`src/rtl/delay_line_deserializer_if.sv`:
```
// Serial-in / parallel-out bundle for the delay-line deserializer.
// The master drives bits and ready; the slave (receiver) returns words and status.
interface delay_line_deserializer_if #(
  parameter int unsigned WIDTH = 8
);
  logic             in0;
  logic             in_valid;
  logic [WIDTH-1:0] out_data;
  logic             out_valid;
  logic             out_ready;
  logic             frame_err;
  logic             overrun;
  logic             busy;

  modport master (
    output in0, in_valid, out_ready,
    input  out_data, out_valid, frame_err, overrun, busy
  );

  modport slave (
    input  in0, in_valid, out_ready,
    output out_data, out_valid, frame_err, overrun, busy
  );
endinterface

```
`src/rtl/delay_line_deserializer.sv`:
```
// Frames start/data/stop bits from the delay-line output into WIDTH-bit words,
// buffers them in a DEPTH-entry FIFO and reports framing errors and overruns.
module delay_line_deserializer #(
  parameter int unsigned WIDTH = 8,
  parameter int unsigned DEPTH = 2
) (
  input  logic                      clk,
  input  logic                      rst_n,
  delay_line_deserializer_if.slave  bus
);
  localparam int unsigned CW = (WIDTH > 1) ? $clog2(WIDTH) : 1;
  localparam int unsigned AW = (DEPTH > 1) ? $clog2(DEPTH) : 1;

  typedef enum logic [1:0] {IDLE, DATA, STOP} state_t;

  state_t           state_q;
  logic [WIDTH-1:0] shift_q;
  logic [CW-1:0]    cnt_q;
  logic [WIDTH-1:0] mem_q [DEPTH];
  logic [AW-1:0]    wr_ptr_q;
  logic [AW-1:0]    rd_ptr_q;
  logic [AW:0]      count_q;
  logic [AW:0]      count_d;
  logic             frame_err_q;
  logic             overrun_q;

  logic push, pop, full, push_ok;

  always_comb begin
    push    = bus.in_valid && (state_q == STOP) && !bus.in0;
    pop     = (count_q != '0) && bus.out_ready;
    full    = (count_q == (AW+1)'(DEPTH));
    // A pop on the same edge frees the head slot, so a push into a full FIFO still lands.
    push_ok = push && (!full || pop);
    count_d = count_q;
    if (push_ok && !pop)
      count_d = count_q + 1'b1;
    else if (!push_ok && pop)
      count_d = count_q - 1'b1;
  end

  always_ff @(posedge clk or negedge rst_n) begin
    if (!rst_n) begin
      state_q     <= IDLE;
      shift_q     <= '0;
      cnt_q       <= '0;
      wr_ptr_q    <= '0;
      rd_ptr_q    <= '0;
      count_q     <= '0;
      frame_err_q <= 1'b0;
      overrun_q   <= 1'b0;
      for (int unsigned i = 0; i < DEPTH; i++)
        mem_q[i] <= '0;
    end else begin
      frame_err_q <= 1'b0;
      overrun_q   <= push && !push_ok;
      if (bus.in_valid) begin
        unique case (state_q)
          IDLE: begin
            if (bus.in0) begin
              state_q <= DATA;
              cnt_q   <= '0;
            end
          end
          DATA: begin
            shift_q[cnt_q] <= bus.in0;
            cnt_q          <= cnt_q + 1'b1;
            if (cnt_q == CW'(WIDTH - 1))
              state_q <= STOP;
          end
          STOP: begin
            frame_err_q <= bus.in0;
            state_q     <= IDLE;
          end
          default: state_q <= IDLE;
        endcase
      end
      if (push_ok) begin
        mem_q[wr_ptr_q] <= shift_q;
        wr_ptr_q        <= wr_ptr_q + 1'b1;
      end
      if (pop)
        rd_ptr_q <= rd_ptr_q + 1'b1;
      count_q <= count_d;
    end
  end

  assign bus.out_data  = mem_q[rd_ptr_q];
  assign bus.out_valid = (count_q != '0);
  assign bus.frame_err = frame_err_q;
  assign bus.overrun   = overrun_q;
  assign bus.busy      = (state_q != IDLE);
endmodule

```
`src/flat_wrapper.sv`:
```
// flat-port wrapper written by rule: the top's interface ports become plain ports
module delay_line_deserializer_flat 
#(
  parameter int unsigned WIDTH = 8,
  parameter int unsigned DEPTH = 2
)
  (clk, rst_n, bus_in0, bus_in_valid, bus_out_ready, bus_out_data, bus_out_valid, bus_frame_err, bus_overrun, bus_busy);
  delay_line_deserializer_if #(.WIDTH(WIDTH)) bus_i ();
  input  logic clk;
  input  logic rst_n;
  input wire logic [$bits(bus_i.in0)-1:0] bus_in0;
  input wire logic [$bits(bus_i.in_valid)-1:0] bus_in_valid;
  input wire logic [$bits(bus_i.out_ready)-1:0] bus_out_ready;
  output wire logic [$bits(bus_i.out_data)-1:0] bus_out_data;
  output wire logic [$bits(bus_i.out_valid)-1:0] bus_out_valid;
  output wire logic [$bits(bus_i.frame_err)-1:0] bus_frame_err;
  output wire logic [$bits(bus_i.overrun)-1:0] bus_overrun;
  output wire logic [$bits(bus_i.busy)-1:0] bus_busy;
  assign bus_i.in0 = bus_in0;
  assign bus_i.in_valid = bus_in_valid;
  assign bus_i.out_ready = bus_out_ready;
  assign bus_out_data = bus_i.out_data;
  assign bus_out_valid = bus_i.out_valid;
  assign bus_frame_err = bus_i.frame_err;
  assign bus_overrun = bus_i.overrun;
  assign bus_busy = bus_i.busy;
  delay_line_deserializer #(.WIDTH(WIDTH), .DEPTH(DEPTH)) u_core (.clk(clk), .rst_n(rst_n), .bus(bus_i));
endmodule
```
`config.mk`:
```
export PLATFORM = ihp-sg13g2
export DESIGN_NAME = delay_line_deserializer_flat
export DESIGN_NICKNAME = d
export VERILOG_FILES = /design/src/rtl/delay_line_deserializer_if.sv /design/src/rtl/delay_line_deserializer.sv /design/src/flat_wrapper.sv
export SDC_FILE = /design/constraint.sdc
export NUM_CORES = 1
export LEC_CHECK = 0
export ABC_AREA = 1
export BUFFER_PORTS_ARGS = -buffer_cell sg13g2_buf_2
export CORE_AREA = 25 25 102 105
export CTS_CLUSTER_SIZE = 8
export DETAILED_ROUTE_END_ITERATION = 10
export DIE_AREA = 0 0 127 130
export PLACE_DENSITY_LB_ADDON = 0.12
export RECOVER_POWER = 50
export SYNTH_ARGS = -nofsm -noshare
export SYNTH_HDL_FRONTEND = slang
export SYNTH_SLANG_ARGS = --single-unit
export TNS_END_PERCENT = 50
```
`constraint.sdc`:
```
create_clock -name clk -period 1 [get_ports clk]
set_clock_uncertainty 0.15 [all_clocks]
set_input_delay 0.1 -clock clk [delete_from_list [all_inputs] [get_ports clk]]
set_output_delay 0.1 -clock clk [all_outputs]
set_load 0.01 [all_outputs]
```
==> impl_metrics.yaml, run 1 <==
critical_path:
  path_delay_family: "buffers and inverters"
  cp-start-kind: "flop"
  cpMaxStageDelayCell: "dfrbpq_2"
  slowest_delay_ns: 0.19
  path_common_cell: "buf_1"
  path_cells: "buf_2, inv_4, nand2_2, o21ai_1, buf_1, buf_1, nand2_1, nand3_1"
  worst-setup-path-type: "flop to flop"
  path_buf_inv: 4
  critical_path_required_ns: 0.95
  cp_max_fo: 3
  regToRegStartpoint: "u_core.state_q[1]"
  arrival_ns: 0.99
  crit_start: "u_core.state_q[1]"
  cp-end-kind: "flop"
cts:
  clk_pin_slew_ns: 0.04
  worstSkewPairLatency_ns: 0.22
  cts_tree: "built"
  numCtsBuffers: 9
  clock-sinks: 35
  cts-root-buf: "buf_4"
  htree_levels: 3
  ctsLongestPathBuffers: 2
cells_and_area:
  area_growth_pct: 25.4
  layout-drive-gt1-share_pct: 23.2
  final_core_utilization_pct: 62.5
  nNetsFinal: 237
  final_common_cell: "buf_1"
  fill_cells: 307
  finalInstanceArea_um2: 3610
  finalNonFillerCells: 237
  diodes: 0
  layout_common_cells: "36 x buf_1, 33 x nand2_1, 32 x dfrbpq_1, 28 x o21ai_1"
place:
  dp_hpwl_um: 3380
  place_congestion: 0.475
  pre_cts_slack_ns: -0.113
  port_buffers: 16
  post-place-cells: 206
  placedInstanceArea_um2: 3230
power_and_ir_drop:
  power_frac_seq_pct: 60.4
  power_per_cell_area_nw_per_um2: 1180
  pwr-share-comb_pct: 23.4
  internal_power_w: 0.00327
  swShare_pct: 23.0
  power_switching_w: 0.000978
  ir_drop_v: 0.00735
  p_leak_nw: 154
  power.share.clock_pct: 16.2
detailed_routing:
  wl_um: 4620
  ant_nets: 0
  dr_total_vias: 1309
  drc: 0
  routedWlPerCell_um: 19.5
  routed_via_density: 5.52
  firstDrtPassIters: 4
  drt_iter0_drc: 50
yosys:
  syn_inst: 163
  syn-num-nets: 168
  syn_area_um2: 2880
  synth_warnings: 1
  avgSynthCellArea_um2: 17.6
  ys_seq_area_share_pct: 59.6
  ys_types: 20
  synth_seq_cells: 35
sta:
  timing.fmax_ghz: 0.958
  slew_headroom_pct: 90.6
  holdWs_ns: 0.0176
  timing.final.ws_setup_ns: -0.0439
  rsz0062_at_grt: "true"
  hold_viol: 0
  slew_viol_final: 0
  drv_fanout: 0
  min_period_ns: 1.04
  setup_viol_count_final: 22
  tightest_slew_ns: 0.235
  period_share_pct: 104
floorplan:
  initial_core_util_pct: 49.8
  row_count: 20
  die-area_um2: 16500
  fp.dieW_um: 127
  taps: 0
  die-height_um: 130
  core_um2: 5770
  io_pins: 17
grt:
  grt_pass1_wl_um: 7760
  grt_pass1_vias: 1354
  antenna_found_initial: 0
  grt_use_total_pct: 4.21
  grt_max_degree: 9
  grt-ovfl-total: 0
min_path:
  min_path_type: "input pin to flop"
  min-delay-start: "bus_in_valid"
run_status:
  outcome: "complete, but fails checks"
  violations: "negative setup slack"
run:
  cap_violations: 0
## timing repair
action	4_1_cts	5_1_grt
pin swaps	7	6
hold buffers	2	0
setup endpoints to repair	40	41
gates resized for setup	14	11
cloned	0	0
setup buffers	9	4
endpoints found under the hold margin	3	0
## metal layers
metal   wire, µm  global-route usage, %  vias up
Metal1         -                      -      706
Metal2      2460                   10.1      569
Metal3      2010                   6.90       34
Metal4       150                 0.0818        0
Metal5         0                      0        -
## metrics by stage
step | TNS, ns | power (W)
after floorplan | -0.405 | 0.00311
after global placement | -0.688 | 0.00343
after detailed placement | -1.72 | 0.00346
after CTS | -1.40 | 0.00422
after global routing | -3.35 | 0.00451
final | -0.469 | 0.00424
## kinds of logic (layout without fill, tap and decap cells)
kind of cell	Yosys count	in the layout	synth area share, %
AND/OR/NAND/NOR	64	64	18.2
XOR/XNOR	4	4	2.02
multiplexers	8	8	5.05
buffers and inverters	22	96	5.55
flip-flops	35	35	59.6
AO/OA/AOI/OAI	30	30	9.53
## power groups by stage
| stage | Combinational (W) | Sequential, W | Clock, W |
|---|---|---|---|
| 2_1_floorplan | 0.000579 | 0.00253 | 0 |
| 3_3_place_gp | 0.000858 | 0.00257 | 0 |
| 3_5_place_dp | 0.000875 | 0.00258 | 0 |
| 4_1_cts | 0.000952 | 0.00256 | 0.000708 |
| 5_1_grt | 0.00113 | 0.00260 | 0.000782 |
| 6_report | 0.000994 | 0.00256 | 0.000686 |
## final timing paths
check | end | slack (ns) | depth (start not counted)
max | u_core.state_q[0] | -0.04 | 8
min reg2reg | u_core.shift_q[5] | 0.14 | 2
min | u_core.state_q[1] | 0.02 | 3
max reg2reg | u_core.state_q[0] | -0.04 | 8
max in group asynchronous | u_core.mem_q[13] | 0.03 | 3
min in group asynchronous | u_core.state_q[0] | 0.37 | 2
## layout make-up
class / count / area (µm²) / area share (%)
repair buffers: 61 / 561 / 15.5
clock inverters: 5 / 27.2 / 0.755
clock buffers: 11 / 145 / 4.02
flip-flops and latches: 35 / 1720 / 47.7
inverters: 19 / 118 / 3.27
multi-input cells: 106 / 1040 / 28.7
## Yosys cell counts
library cell  number  area (µm²)
mux2_1             8         145
nand2_1           36         261
nor3_2             1        16.3
buf_8              2        47.2
nor3_1             1        9.07
a22oi_1            1        10.8
nand2_2            3        32.7
dfrbpq_1          35        1710
xnor2_1            4        58.1
buf_1              1        7.26
a21oi_1            1        9.07
o21ai_1           28         254
nand2b_2           1        14.5
inv_2              1        7.26
nand4_1            1        10.9
nor2_1             6        43.5
nand2b_1           3        27.2
inv_1             18        98.0
nand3_1           11        99.8
nor2b_1            1        9.07
## sequential cells by signal (all words and copies together) (netlist names)
name / cells
u_core.mem_q: 16
u_core.bus.frame_err: 1
u_core.rd_ptr_q: 1
u_core.count_q: 2
u_core.cnt_q: 3
u_core.bus.overrun: 1
u_core.shift_q: 8
u_core.state_q: 2
u_core.wr_ptr_q: 1
## tightest hold or removal path, delay by kind of cell
kind,cells,cell delay [ns]
AO/OA/AOI/OAI,1,0.08
buffers and inverters,2,0.17
Note: power is estimated with default switching activity, not from simulation.
==> inputs of run 2 (changes only) <==
CORE_AREA = 25 25 98 101   (was 25 25 102 105)
DIE_AREA = 0 0 123 126   (was 0 0 127 130)
clock period = 1.1 ns   (was 1 ns; I/O delays follow)
==> run 2 against run 1 <==
The run still ends with negative setup slack unresolved. Critical path depth is 1 lower. Flip-flop and latch count stayed put. Register-to-register slack hardly changed. Cell count is 6.3% lower. Setup slack better by 0.014 ns. Wire length is 0.91% higher. Clock power is 11% lower. Core utilization is 4.5 points higher. Non-clock buffer count is 13 lower. Hold slack better by 0.032 ns. Count of clock-buffer cells in the layout is 2 lower.
==> impl_metrics.yaml, run 2 (synthesis results as in run 1) <==
run_status:
  outcome: "complete, but fails checks"
  violations: "negative setup slack"
detailed_routing:
  drc: 0
  dr_total_vias: 1278
  routed_via_density: 5.76
  drt_iter0_drc: 96
  firstDrtPassIters: 4
  ant_nets: 0
  routedWlPerCell_um: 21.0
  wl_um: 4660
cts:
  cts_tree: "built"
  clock-sinks: 35
  htree_levels: 3
  worstSkewPairLatency_ns: 0.23
  cts-root-buf: "buf_4"
  ctsLongestPathBuffers: 2
  numCtsBuffers: 9
  clk_pin_slew_ns: 0.04
cells_and_area:
  layout_common_cells: "33 x nand2_1, 32 x dfrbpq_1, 28 x o21ai_1, 22 x buf_1, 21 x inv_1"
  largest_reg_flops: 16
  finalNonFillerCells: 222
  multi_input_area_um2: 1040
  layout-drive-gt1-share_pct: 23.0
  fill_cells: 270
  reg_top3: "u_core.mem_q (16), u_core.shift_q (8), u_core.cnt_q (3)"
  area_growth_pct: 21.4
  top_register: "u_core.mem_q"
  regArea_um2: 1720
  diodes: 0
  nNetsFinal: 224
  final_common_cell: "nand2_1"
critical_path:
  cpMaxStageDelayCell: "dfrbpq_2"
  critical_path_required_ns: 1.04
  slowest_delay_ns: 0.20
  arrival_ns: 1.07
  worst-setup-path-type: "flop to flop"
  cp-start-kind: "flop"
  path_delay_family: "simple AND/OR/NAND/NOR gates"
  path_cells: "buf_2, nor2_2, nand2_2, nor2_2, buf_1, nand3_1, o21ai_1"
  path_buf_inv: 2
  regToRegSetupSlack_ns: -0.03
  cp_max_fo: 4
  cp-end-kind: "flop"
  path_common_cell: "nor2_2"
power_and_ir_drop:
  swShare_pct: 23.5
  power.share.clock_pct: 16.1
  internal_power_w: 0.00289
  power_switching_w: 0.000888
  power_per_cell_area_nw_per_um2: 1080
  p_leak_nw: 125
  ir_drop_v: 0.0107
  power_frac_seq_pct: 62.0
  pwr-share-comb_pct: 22.0
sta:
  hold_viol: 0
  timing.final.ws_setup_ns: -0.0296
  period_share_pct: 103
  tightest_slew_ns: 0.213
  rsz0062_at_grt: "true"
  slew_viol_final: 0
  holdWs_ns: 0.0499
  min_period_ns: 1.13
  slew_headroom_pct: 91.5
  timing.fmax_ghz: 0.885
  setup_viol_count_final: 3
  drv_fanout: 0
place:
  post-place-cells: 192
  place_congestion: 0.459
  dp_hpwl_um: 3220
  port_buffers: 16
grt:
  grt_util_metal3_pct: 6.56
  grt_most_used_layer: "Metal2"
  metal2_usage_pct: 10.8
  grt-ovfl-total: 0
  grt_use_metal4_pct: 0
  antenna_found_initial: 0
  grt_use_total_pct: 4.21
  grt_pass1_vias: 1270
  grt_max_degree: 9
  grt_pass1_wl_um: 7230
floorplan:
  initial_core_util_pct: 55.2
  die-height_um: 126
  io_pins: 17
  taps: 0
  die-area_um2: 15500
  core_um2: 5210
  row_count: 19
  fp.dieW_um: 123
run:
  cap_violations: 0
min_path:
  min_path_type: "input pin to flop"
## run 2: cell count changes in the layout (fill, tap and decap cells not counted), sizes merged
cell | previous run | this run
buf | 70 | 53
dlygate4sd3 | 2 | 4
## run 2: layout make-up
cell class,count,area share (%)
timing repair buffer,48,13.4
clock inverter,5,0.780
multi-input combinational,106,29.7
inverter,19,3.12
sequential,35,49.3
clock buffer,9,3.74
## run 2: metrics by stage
step	area, µm²	total power (W)	util [%]	setup TNS [ns]	setup slack [ns]
after floorplan	2880	0.00283	-	0	0.0583
final	3490	0.00378	67.1	-0.0403	-0.0296
after global routing	3490	0.00398	67.1	-1.46	-0.0976
after global placement	3100	0.00302	59.6	0	0.00426
after detailed placement	3100	0.00305	59.6	-0.111	-0.0577
after CTS	3330	0.00369	63.9	-0.0533	-0.0204
## run 2: final timing paths
check,depth (start not counted),from,endpoint
worst max-delay path,7,u_core.state_q[1],u_core.shift_q[3]
worst min-delay path,5,bus_out_ready,u_core.bus.overrun
worst max register to register,7,u_core.state_q[1],u_core.shift_q[3]
worst min register to register,2,u_core.mem_q[4],u_core.mem_q[4]
max in group asynchronous,3,rst_n,u_core.mem_q[14]
min in group asynchronous,2,rst_n,u_core.shift_q[5]
## run 2: per-layer routing
layer / wire, µm / vias up
Metal5: 0 / -
Metal4: 96 / 0
Metal3: 1930 / 21
Metal2: 2640 / 579
Metal1: - / 678
## run 2: what timing repair did
item | CTS | global route
pin swaps | 3 | 9
endpoints found under the hold margin | 8 | 2
hold buffers | 2 | 2
gates resized for setup | 7 | 16
setup buffers | 2 | 10
setup endpoints to repair | 27 | 39
## run 2: power by group through the flow
stage               clock [W]  sequential, W  combinational (W)
detailed placement          0        0.00235           0.000707
CTS                  0.000624        0.00233           0.000738
global route         0.000683        0.00237           0.000930
finish               0.000608        0.00234           0.000830
floorplan                   0        0.00230           0.000526
global placement            0        0.00234           0.000680
## run 2: worst min-delay path, stage by stage
cell	delay, ns
buf_2	0.06
inv_1	0.04
nand3_1	0.07
buf_1	0.08
nor2b_1	0.03
==> inputs of run 3 (changes only) <==
BUFFER_PORTS_ARGS = default   (was -buffer_cell sg13g2_buf_2)
CORE_AREA = 25 25 96 99   (was 25 25 98 101)
DIE_AREA = 0 0 121 124   (was 0 0 123 126)
DONT_BUFFER_PORTS = 1   (was default)
==> run 3 against run 2 <==
The run ends with negative hold slack, max-fanout violations, negative setup slack unresolved. Combinational power down 6.1%. Flip-flop and latch count is the same. Total power decreased by 1.6%. Non-clock buffer count fell by 20. Highest routed layer unchanged.
==> impl_metrics.yaml, run 3 (synthesis results as in run 1) <==
run_status:
  outcome: "complete, but fails checks"
  violations: "negative hold slack, max-fanout violations, negative setup slack"
grt:
  grt-ovfl-total: 0
  grt_max_degree: 36
  grt_pass1_vias: 1074
  grt_pass1_wl_um: 6450
  grt_use_total_pct: 4.05
  antenna_found_initial: 0
min_path:
  min_path_type: "input pin to flop"
  hold_depth: 1
  whs_endpoint: "u_core.state_q[1]"
  min-delay-start: "bus_in_valid"
detailed_routing:
  dr_total_vias: 1180
  route.metal4.wl_um: 64
  drt_iter0_drc: 69
  wl_um: 4340
  dr_wl_metal3_um: 1790
  firstDrtPassIters: 4
  drc: 0
  routedWlPerCell_um: 21.5
  metal2Wirelength_um: 2490
  routed_via_density: 5.84
  ant_nets: 0
sta:
  period_share_pct: 101
  holdWs_ns: -0.182
  min_period_ns: 1.12
  timing.fmax_ghz: 0.896
  slew_viol_final: 0
  slew_headroom_pct: 81.6
  fin_setup_tns_ns: -0.0159
  rsz0062_at_grt: "true"
  hold_viol: 9
  tightest_slew_ns: 0.462
  setup_viol_count_final: 2
  timing.final.ws_setup_ns: -0.0157
  drv_fanout: 1
cts:
  numCtsBuffers: 9
  clk_pin_slew_ns: 0.04
  cts-root-buf: "buf_4"
  htree_levels: 3
  worstSkewPairLatency_ns: 0.22
  cts_tree: "built"
  ctsLongestPathBuffers: 2
  clock-sinks: 35
critical_path:
  critical_path_required_ns: 1.05
  path_buf_inv: 3
  regToRegSetupSlack_ns: 0.02
  cpMaxStageDelayCell: "dlygate4sd3_1"
  slowest_delay_ns: 0.39
  r2r-end: "u_core.count_q[1]"
  path_cells: "dlygate4sd3_1, inv_2, nand3_1, buf_1, nand3_1, nand2b_1, nand2b_1, nand2_1"
  regToRegStartpoint: "u_core.state_q[1]"
  cp-end-kind: "flop"
  path_delay_family: "buffers and inverters"
  cp_max_fo: 3
  worst-setup-path-type: "input pin to flop"
  cp-start-kind: "input pin"
  arrival_ns: 1.07
  reg2regPathDepth: 7
power_and_ir_drop:
  p_leak_nw: 125
  finalPower_w: 0.00372
  ir_drop_v: 0.00739
  power_per_cell_area_nw_per_um2: 1120
floorplan:
  die-area_um2: 15000
  fp.dieW_um: 121
  initial_core_util_pct: 56.7
  row_count: 19
  taps: 0
  io_pins: 17
  core_um2: 5070
  die-height_um: 124
place:
  post-place-cells: 175
  placedInstanceArea_um2: 2960
  port_buffers: 0
  dp_hpwl_um: 2990
  place_congestion: 0.499
cells_and_area:
  area_growth_pct: 15.6
  finalInstanceArea_um2: 3320
  reg_top3: "u_core.mem_q (16), u_core.shift_q (8), u_core.cnt_q (3)"
  nNetsFinal: 204
  final_core_utilization_pct: 65.6
  final_common_cell: "nand2_1"
  diodes: 0
  top_register: "u_core.mem_q"
  fill_cells: 259
  layout_common_cells: "34 x nand2_1, 33 x dfrbpq_1, 28 x o21ai_1, 20 x inv_1, 17 x buf_1"
  largest_reg_flops: 16
  layout-drive-gt1-share_pct: 16.8
  finalNonFillerCells: 202
run:
  cap_violations: 0
[run 3: cell count changes in the layout (fill, tap and decap cells not counted), sizes merged]
cell,previous run,this run
buf,53,34
dlygate4sd3,4,3
[run 3: power by group]
part / internal (W) / switching (W) / total [W]
clock network: 0.000313 / 0.000288 / 0.000601
logic: 0.000369 / 0.000410 / 0.000779
registers: 0.00218 / 0.000156 / 0.00234
[run 3: area by class of cell]
cell class	instances	area (µm²)	share of cell area [%]
clock inverter	5	27.2	0.819
inverter	19	111	3.33
sequential	35	1720	51.7
multi-input combinational	106	1020	30.8
clock buffer	9	131	3.93
timing repair buffer	28	314	9.44
[run 3: worst max path at each step]
stage | startpoint | to | slack (ns) | cells after the start
after global routing | u_core.state_q[1] | u_core.count_q[1] | -0.06 | 7
after detailed placement | u_core.state_q[1] | u_core.shift_q[7] | -0.06 | 6
after CTS | u_core.state_q[1] | u_core.cnt_q[2] | -0.04 | 7
after global placement | u_core.state_q[1] | u_core.shift_q[7] | -0.004 | 6
final | bus_out_ready | u_core.count_q[1] | -0.02 | 8
after floorplan | u_core.state_q[1] | u_core.mem_q[10] | 0.06 | 7
[run 3: worst reg2reg max path: stages, from the launching register on]
cell and delay (ns):
dfrbpq_2 0.20, nand2_2 0.06, nor3_2 0.12, buf_1 0.11, nand3_1 0.10, nand2b_1 0.10
nand2b_1 0.09, nand2_1 0.05
[run 3: repair_timing]
| item | in CTS | in global routing |
|---|---|---|
| hold buffers | 2 | 2 |
| pin swaps | 2 | 8 |
| resized for setup | 3 | 15 |
| setup buffers | 0 | 9 |
| endpoints found under the hold margin | 52 | 44 |
| endpoints found under the setup margin | 11 | 34 |
[run 3: stage by stage]
step                hold slack, ns  worst slack, ns
finish                      -0.182          -0.0157
global route                -0.196          -0.0606
CTS                         -0.189          -0.0379
detailed placement          0.0471          -0.0577
global placement            0.0450         -0.00426
floorplan                   0.0338           0.0583
[run 3: routing by layer]
layer,share of wire [%],GRT usage [%],vias up
Metal1,-,-,638
Metal2,57,10.6,518
Metal3,41,6.01,24
Metal4,1.5,0,0
Metal5,0,0,-
